==> src/rtl/data_switch_sequencer.sv <==
// Steps the data_switch select through the kernel taps for each held input beat,
// optionally leading each packet with a constant bias beat (sel 3).
module data_switch_sequencer #(
    parameter int DATA_WIDTH = 16,
    parameter int CONV_UNITS = 8
) (
    input  logic                                   aclk,
    input  logic                                   aresetn,
    input  logic                                   cfg_kernel3,
    input  logic                                   cfg_bias_en,
    input  logic                                   s_valid,
    output logic                                   s_ready,
    input  logic [DATA_WIDTH*(CONV_UNITS+2)-1:0]   s_data,
    input  logic                                   s_last,
    output logic [DATA_WIDTH*(CONV_UNITS+2)-1:0]   x_hold,
    output logic [1:0]                             sel,
    output logic                                   m_valid,
    input  logic                                   m_ready,
    output logic                                   m_last
);

    localparam int BEAT_W = DATA_WIDTH * (CONV_UNITS + 2);

    typedef enum logic [1:0] {
        IDLE = 2'd0,
        BIAS = 2'd1,
        TAP  = 2'd2
    } state_t;

    state_t              state_q,     state_d;
    logic [1:0]          tap_q,       tap_d;
    logic [1:0]          last_tap_q,  last_tap_d;
    logic                bias_en_q,   bias_en_d;
    logic                beat_last_q, beat_last_d;
    logic                first_q,     first_d;
    logic [1:0]          sel_q,       sel_d;
    logic                m_valid_q,   m_valid_d;
    logic [BEAT_W-1:0]   x_hold_q,    x_hold_d;

    logic                accept;
    logic                load_beat;
    logic                bias_sel;
    logic                take_bias;
    logic [1:0]          last_tap_cfg;

    // The next beat may enter only when the current one is on its final tap and leaving.
    assign s_ready = (state_q == IDLE) |
                     ((state_q == TAP) & (tap_q == last_tap_q) & m_ready);
    assign accept  = s_valid & s_ready;

    // Config is live only on the first beat of a packet; later beats use the registered copy.
    assign bias_sel     = first_q ? cfg_bias_en : bias_en_q;
    assign take_bias    = first_q & bias_sel;
    assign last_tap_cfg = cfg_kernel3 ? 2'd2 : 2'd0;

    always_comb begin
        state_d     = state_q;
        tap_d       = tap_q;
        last_tap_d  = last_tap_q;
        bias_en_d   = bias_en_q;
        beat_last_d = beat_last_q;
        first_d     = first_q;
        sel_d       = sel_q;
        m_valid_d   = m_valid_q;
        x_hold_d    = x_hold_q;
        load_beat   = 1'b0;

        case (state_q)
            IDLE: begin
                if (accept) begin
                    load_beat = 1'b1;
                end
            end
            BIAS: begin
                if (m_valid_q & m_ready) begin
                    state_d = TAP;
                    tap_d   = 2'd0;
                    sel_d   = 2'd0;
                end
            end
            TAP: begin
                if (m_valid_q & m_ready) begin
                    if (tap_q < last_tap_q) begin
                        tap_d = tap_q + 2'd1;
                        sel_d = tap_q + 2'd1;
                    end else if (accept) begin
                        load_beat = 1'b1;
                    end else begin
                        state_d   = IDLE;
                        m_valid_d = 1'b0;
                        sel_d     = 2'd0;
                    end
                end
            end
            default: begin
                state_d   = IDLE;
                m_valid_d = 1'b0;
                sel_d     = 2'd0;
            end
        endcase

        if (load_beat) begin
            x_hold_d    = s_data;
            beat_last_d = s_last;
            first_d     = s_last;
            m_valid_d   = 1'b1;
            if (first_q) begin
                last_tap_d = last_tap_cfg;
                bias_en_d  = cfg_bias_en;
            end
            if (take_bias) begin
                state_d = BIAS;
                sel_d   = 2'd3;
            end else begin
                state_d = TAP;
                tap_d   = 2'd0;
                sel_d   = 2'd0;
            end
        end
    end

    always_ff @(posedge aclk or negedge aresetn) begin
        if (!aresetn) begin
            state_q     <= IDLE;
            tap_q       <= 2'd0;
            last_tap_q  <= 2'd0;
            bias_en_q   <= 1'b0;
            beat_last_q <= 1'b0;
            first_q     <= 1'b1;
            sel_q       <= 2'd0;
            m_valid_q   <= 1'b0;
            x_hold_q    <= '0;
        end else begin
            state_q     <= state_d;
            tap_q       <= tap_d;
            last_tap_q  <= last_tap_d;
            bias_en_q   <= bias_en_d;
            beat_last_q <= beat_last_d;
            first_q     <= first_d;
            sel_q       <= sel_d;
            m_valid_q   <= m_valid_d;
            x_hold_q    <= x_hold_d;
        end
    end

    assign x_hold  = x_hold_q;
    assign sel     = sel_q;
    assign m_valid = m_valid_q;
    assign m_last  = (state_q == TAP) & (tap_q == last_tap_q) & beat_last_q;

endmodule
==> config.mk <==
export PLATFORM = asap7
export DESIGN_NAME = data_switch_sequencer
export DESIGN_NICKNAME = d
export VERILOG_FILES = /design/src/rtl/data_switch_sequencer.sv
export SDC_FILE = /design/constraint.sdc
export NUM_CORES = 1
export LEC_CHECK = 0
export ABC_AREA = 1
export BUFFER_PORTS_ARGS = -buffer_cell BUFx3_ASAP7_75t_R
export CAP_MARGIN = 20
export CORE_MARGIN = 0.5
export CORE_UTILIZATION = 43
export CORNER = BC
export DETAILED_ROUTE_END_ITERATION = 6
export GPL_TIMING_DRIVEN = 0
export PLACE_DENSITY = 0.72
export SKIP_LAST_GASP = 1
export SLEW_MARGIN = 10
export SYNTH_ARGS = -nofsm -noshare
export SYNTH_HDL_FRONTEND = slang
export SYNTH_SLANG_ARGS = --single-unit
export TNS_END_PERCENT = 1
==> constraint.sdc <==
# times in ps, capacitances in fF
create_clock -name aclk -period 280 [get_ports aclk]
set_clock_uncertainty 10 [all_clocks]
set_input_delay 56 -clock aclk [delete_from_list [all_inputs] [get_ports aclk]]
set_output_delay 56 -clock aclk [all_outputs]
set_load 10 [all_outputs]
==> results.toml, run 1 <==
[route]
via_count = 9101
wl_microns = 2710
avgRoutedWirePerCell_microns = 1.71
drtAntennaViolNets = 0
vias_per_cell = 5.75
drc = 0
first_pass_iters = 3
drt_iter0_markers = 131

[clock_tree]
tritoncts = "built"
clk_pin_slew_ps = 15
clk_latency_ps = 65
cts_inserted_buffers = 17
ctsHtreeMaxLevel = 4
cts-root-buf = "BUFx4"
cts_buffer_depth = 2
clock_sinks = 170

[setup_path]
arrival_ps = 206
crit_type = "flop to primary output"
end_kind = "primary output"
max_stage_delay_ps = 46
crit_fanout = 4
cpMostUsedCell = "NAND2x2"
cp_data_required_time_ps = 214
crit_chain = "INVx2, NAND2x2, NOR2x2, NAND2x2, OAI21x1, BUFx6f"
worstSetupStartpointType = "flop"
critPathSlowestCell = "DFFASRHQNx1"

[run_status]
status = "finished clean"

[cells_and_area]
syn_to_final_growth_pct = 52.6
final_cell_count_no_fill = 1583
final_net_count = 1619
design_area_sq_um = 171
final_layout_size_suffix_gt1_frac = 0.502
antenna_cells = 0
n_fill_cell = 1335

[placement]
gp_congestion = 0.564
dp_hpwl_microns = 1950
place_inst = 1382
dpl_cell_area_sq_um = 153
io_buffers = 331

[synth]
synth-compound-area-share = 0.170
synth-seq-cells = 170
syn_area_per_cell_sq_um = 0.147
ys_warn_count = 1
synthXorXnorAreaFrac = 0
synthArstFlopShare = 1.00
ys_seq_area_frac = 0.575
netlist_area_sq_um = 112
yosys.area_share.simple = 0.152
syn_inst = 762
yosys.area_share.adder = 0
yosysUniqueCellTypes = 19
ys.flop_type = "DFFASRHQNx1"
synth_comb_area_leader = "compound AO/OA/AOI/OAI gates"

[grt]
grt-ovfl-total = 0
grt.total_usage = 0.113
grt_pass1_vias = 8887
grt_max_degree = 68
grt_pass1_wl_microns = 4350

[min_path]
hp-class = "input pin to asynchronous set/reset pin"

[sta]
hold_ws_ps = 0.346
slew_headroom = 0.516
rsz0062_at_grt = "false"
post-route-min-period_ps = 272
worst_slew_pin_slew_ps = 155
min_period_over_period = 0.972
clock.fmax_ghz = 3.68
drv_slew = 0
setup_viol = 0
final-hold-violation-count = 0
setup_tns_ps = 0

[power]
p_leak_nw = 93.4
ir_drop_uv = 17300
power_density_nw_per_um2 = 40600

[floorplanning]
die_h_microns = 17.1
rows = 59
start_util = 0.437
io_pins = 332
placeableCoreArea_sq_um = 256
die_w_microns = 17.1
dieArea_sq_um = 294

[run]
cap_violations = 0
report_power, final:
group          leakage (nW)  total [mW]  internal (mW)  switching (mW)
sequential             20.9        1.94           1.61           0.327
combinational          67.9        4.21           1.62            2.59
clock                  4.56       0.800          0.407           0.393
sequential cells by signal, indices dropped and copies added, names as in the netlist:
signal       flops
x_hold         160
sel              2
state_q          2
tap_q            2
beat_last_q      1
first_q          1
last_tap_q       1
m_valid          1
cell usage after synthesis (2+ instances only):
library cell	instances	area [sq um]
INVx1	178	7.79
DFFASRHQNx1	170	64.4
NAND2x1	170	14.9
OA21x2	160	16.3
NOR2x1	18	1.57
BUFx3	17	1.49
BUFx6f	11	1.60
AOI21x1	9	1.05
OAI21x1	9	1.05
BUFx2	5	0.365
AO21x1	4	0.350
AND3x1	2	0.175
BUFx4f	2	0.233
NAND2x2	2	0.292
cells by family (layout without fill, tap and decap cells):
| family | count (synthesis) | in the layout |
|---|---|---|
| buf+inv | 214 | 748 |
| compound gates | 184 | 184 |
| other cells | 1 | 170 |
| flops | 170 | 170 |
| simple gates | 193 | 193 |
critical path: cells and delay by family, from the launching register on:
kind	cells	cell delay (ps)
buffers and inverters	2	35
AND/OR/NAND/NOR	3	43
flip-flops	1	46
AO/OA/AOI/OAI	1	14
per-stage QoR:
step	setup slack (ps)	power [mW]	util
after detailed placement	24.8	6.09	0.595
after global placement	-1.49	6.07	0.592
final	7.95	6.95	0.667
after CTS	1.09	6.95	0.666
after floorplan	25.0	5.12	-
after global routing	0.503	7.13	0.667
layout by cell type (no fill, tap or decap), types with 2 or more instances in the layout:
cell type,count
BUFx3,351
INVx1,178
BUFx2,171
DFFASRHQNx1,170
TIEHIx1,170
NAND2x1,169
OA21x2,160
NOR2x1,17
BUFx10,16
BUFx6f,12
OAI21x1,9
AOI21x1,9
INVx5,5
AO21x1,4
CKINVDCx6p67,4
NAND2x2,3
AND3x1,2
BUFx4f,2
BUFx4,2
INVx3,2
BUFx16f,2
per-layer routing:
metal / vias up / global-route usage / wire, microns / share of wire
M1: 3482 / - / - / -
M2: 4760 / 0.263 / 983 / 0.36
M3: 691 / 0.218 / 1280 / 0.47
M7: - / 0 / 0 / 0
M4: 168 / 0.0471 / 337 / 0.12
M5: 0 / 0.0311 / 110 / 0.041
M6: 0 / 0 / 0 / 0
final timing paths:
path                        startpoint          end  slack [ps]  depth (start not counted)
hold / removal                 aresetn   x_hold[62]         0.3                          2
hold reg to reg            beat_last_q  beat_last_q          30                          1
setup / recovery            state_q[1]      s_ready           8                          6
setup reg to reg            state_q[1]   x_hold[39]          31                          9
min in group aclk          s_data[126]  x_hold[126]           4                          3
max in group asynchronous      aresetn      first_q         128                          3
timing repair:
item | CTS | global route
setup buffers | 4 | 1
hold buffers | 163 | 1
gates resized for setup | 0 | 4
endpoints found under the setup margin | 2 | 1
pin swaps | 0 | 2
endpoints found under the hold margin | 177 | 1
area by class of cell:
class                   count  area, sq um  share of cell area
inverters                 179         7.84              0.0459
multi-input cells         377         36.2               0.212
well taps                 118         3.44              0.0201
flip-flops and latches    170         64.4               0.377
plain buffers              35         3.69              0.0216
clock inverters            12         2.14              0.0125
repair buffers            502         42.1               0.246
clock buffers              20         3.75              0.0219
tie cells                 170         7.44              0.0435
Note: power is estimated with default switching activity, not from simulation.
==> inputs of run 2 (changes only) <==
--- a/config.mk
+++ b/config.mk
@@ -13,7 +13,7 @@
 export CORNER = BC
 export DETAILED_ROUTE_END_ITERATION = 6
 export GPL_TIMING_DRIVEN = 0
-export PLACE_DENSITY = 0.72
+export PLACE_DENSITY = 0.74
 export SKIP_LAST_GASP = 1
 export SLEW_MARGIN = 10
 export SYNTH_ARGS = -nofsm -noshare
==> constraint.sdc (replaced) <==
# times in ps, capacitances in fF
create_clock -name aclk -period 245 [get_ports aclk]
set_clock_uncertainty 10 [all_clocks]
set_input_delay 49 -clock aclk [delete_from_list [all_inputs] [get_ports aclk]]
set_output_delay 49 -clock aclk [all_outputs]
set_load 10 [all_outputs]
==> run 2 against run 1 <==
Compared with the run above:
- the flow now finishes with violations (setup timing)
- non-clock buffer count rose by 152
- largest cell class unchanged
- die area unchanged
- critical path type unchanged
- critical path depth did not move
- hold slack improved by 1.0 ps
- core utilization is 4.6 points higher
- design area rose by 6.9%
- register-to-register slack worse by 43 ps
- largest power group unchanged
==> results.toml, run 2 (synthesis results as in run 1) <==
[sta]
drv_slew = 0
worst_slew_pin_slew_ps = 88.0
setup_tns_ps = -863
post-route-min-period_ps = 257
setup_viol = 149
rsz0062_at_grt = "true"
fin_ws_ps = -12.4
clock.fmax_ghz = 3.89
final-hold-violation-count = 0
hold_ws_ps = 1.38
min_period_over_period = 1.05
slew_headroom = 0.725

[cells_and_area]
final_common_cell = "BUFx3"
n_fill_cell = 1134
fin_util = 0.713
mostFrequentLayoutCells = "BUFx3 (348), BUFx2 (314), INVx1 (177)"
multi_input_area_sq_um = 36.1
largest_reg_flops = 160
antenna_cells = 0
seq_area_sq_um = 64.4
syn_to_final_growth_pct = 63.1
final_net_count = 1771
final_layout_size_suffix_gt1_frac = 0.548

[route]
via_count = 9979
wl_microns = 3020
drtAntennaViolNets = 0
drt_iter0_markers = 205
vias_per_cell = 5.75
first_pass_iters = 4
top_layer = "M6"
drc = 0
wl_m4_microns = 437
wl_m2_microns = 984
wl_m3_microns = 1480
avgRoutedWirePerCell_microns = 1.74

[floorplanning]
dieArea_sq_um = 294
start_util = 0.437
die_h_microns = 17.1
placeableCoreArea_sq_um = 256
io_pins = 332
die_w_microns = 17.1
rows = 59

[setup_path]
worstSetupStartpointType = "flop"
r2r_slack_ps = -12
r2r-end = "x_hold[75]"
crit_type = "flop to primary output"
crit_fanout = 4
end_kind = "primary output"
crit_path_end = "s_ready"
timing.rr.start = "tap_q[1]"
arrival_ps = 198
cp-startpoint = "state_q[1]"
worstRegToRegCells = 12
cp_data_required_time_ps = 186

[clock_tree]
clk_pin_slew_ps = 16
clock_sinks = 170
cts-root-buf = "BUFx4"
tritoncts = "built"
cts_inserted_buffers = 17
clk_latency_ps = 64
ctsHtreeMaxLevel = 4
cts_buffer_depth = 2

[power]
ir_drop_uv = 20500
p_leak_nw = 101
power_density_nw_per_um2 = 44300

[placement]
gp_congestion = 0.584
dp_hpwl_microns = 1980
io_buffers = 331

[grt]
grt_max_degree = 54
grt.total_usage = 0.118
grt_pass1_wl_microns = 4560
grt-ovfl-total = 0
grt_pass1_vias = 9400

[run_status]
status = "complete, but fails checks"
violations = "setup timing"

[min_path]
hp-class = "input pin to flop"

[run]
cap_violations = 0
[run 2: cell count changes in the layout (fill, tap and decap cells not counted), moves of 2 or more]
cell | previous run | this run
BUFx2 | 171 | 314
BUFx4f | 2 | 9
BUFx3 | 351 | 348
BUFx6f | 12 | 15
CKINVDCx5p33 | 0 | 3
CKINVDCx6p67 | 4 | 1
INVx4 | 1 | 3
[run 2: timing repair]
action | in CTS | in global routing
hold endpoints to repair | 196 | 54
setup buffers | 8 | 4
hold buffers | 254 | 54
cloned | 0 | 0
resized for setup | 3 | 1
pin swaps | 3 | 3
endpoints found under the setup margin | 157 | 162
[run 2: worst min-delay path by stage]
stage	endpoint	start	cells past startpoint
floorplan	first_q	aresetn	0
global placement	beat_last_q	beat_last_q	1
detailed placement	beat_last_q	beat_last_q	1
CTS	x_hold[94]	s_data[94]	3
global route	x_hold[150]	s_data[150]	3
finish	beat_last_q	s_last	4
[run 2: critical path: stages, from the launching register on]
cell         delay [ps]
DFFASRHQNx1          46
INVx2                10
NAND2x2              13
NOR2x1               12
NAND2x1              17
OAI21x1              12
BUFx6f               20
[run 2: routing by layer]
| layer | up-vias | track usage |
|---|---|---|
| M1 | 3786 | - |
| M2 | 5155 | 0.272 |
| M3 | 861 | 0.230 |
| M4 | 175 | 0.0463 |
| M5 | 2 | 0.0355 |
| M6 | 0 | 0 |
| M7 | - | 0 |
[run 2: through the flow]
| stage | power [mW] | cells | cell area, sq um | setup slack [ps] |
|---|---|---|---|---|
| global route | 8.29 | 1735 | 183 | -18.3 |
| global placement | 6.96 | 1380 | 152 | -29.1 |
| finish | 8.10 | 1735 | 183 | -12.4 |
| floorplan | 5.87 | 931 | 120 | -6.55 |
| CTS | 8.03 | 1677 | 178 | -11.9 |
| detailed placement | 6.98 | 1383 | 153 | -0.410 |
[run 2: power breakdown]
| part | leakage, nW | internal (mW) | switching, mW | total [mW] |
|---|---|---|---|---|
| Sequential | 20.9 | 1.84 | 0.390 | 2.23 |
| Combinational | 75.5 | 1.93 | 3.01 | 4.94 |
| Clock | 4.68 | 0.482 | 0.444 | 0.926 |
[run 2: layout make-up]
cell class              count  area share
well taps                 118      0.0188
inverters                 179      0.0430
plain buffers              35      0.0221
clock inverters            12      0.0112
repair buffers            654       0.293
multi-input cells         377       0.197
clock buffers              20      0.0214
tie cells                 170      0.0407
flip-flops and latches    170       0.353
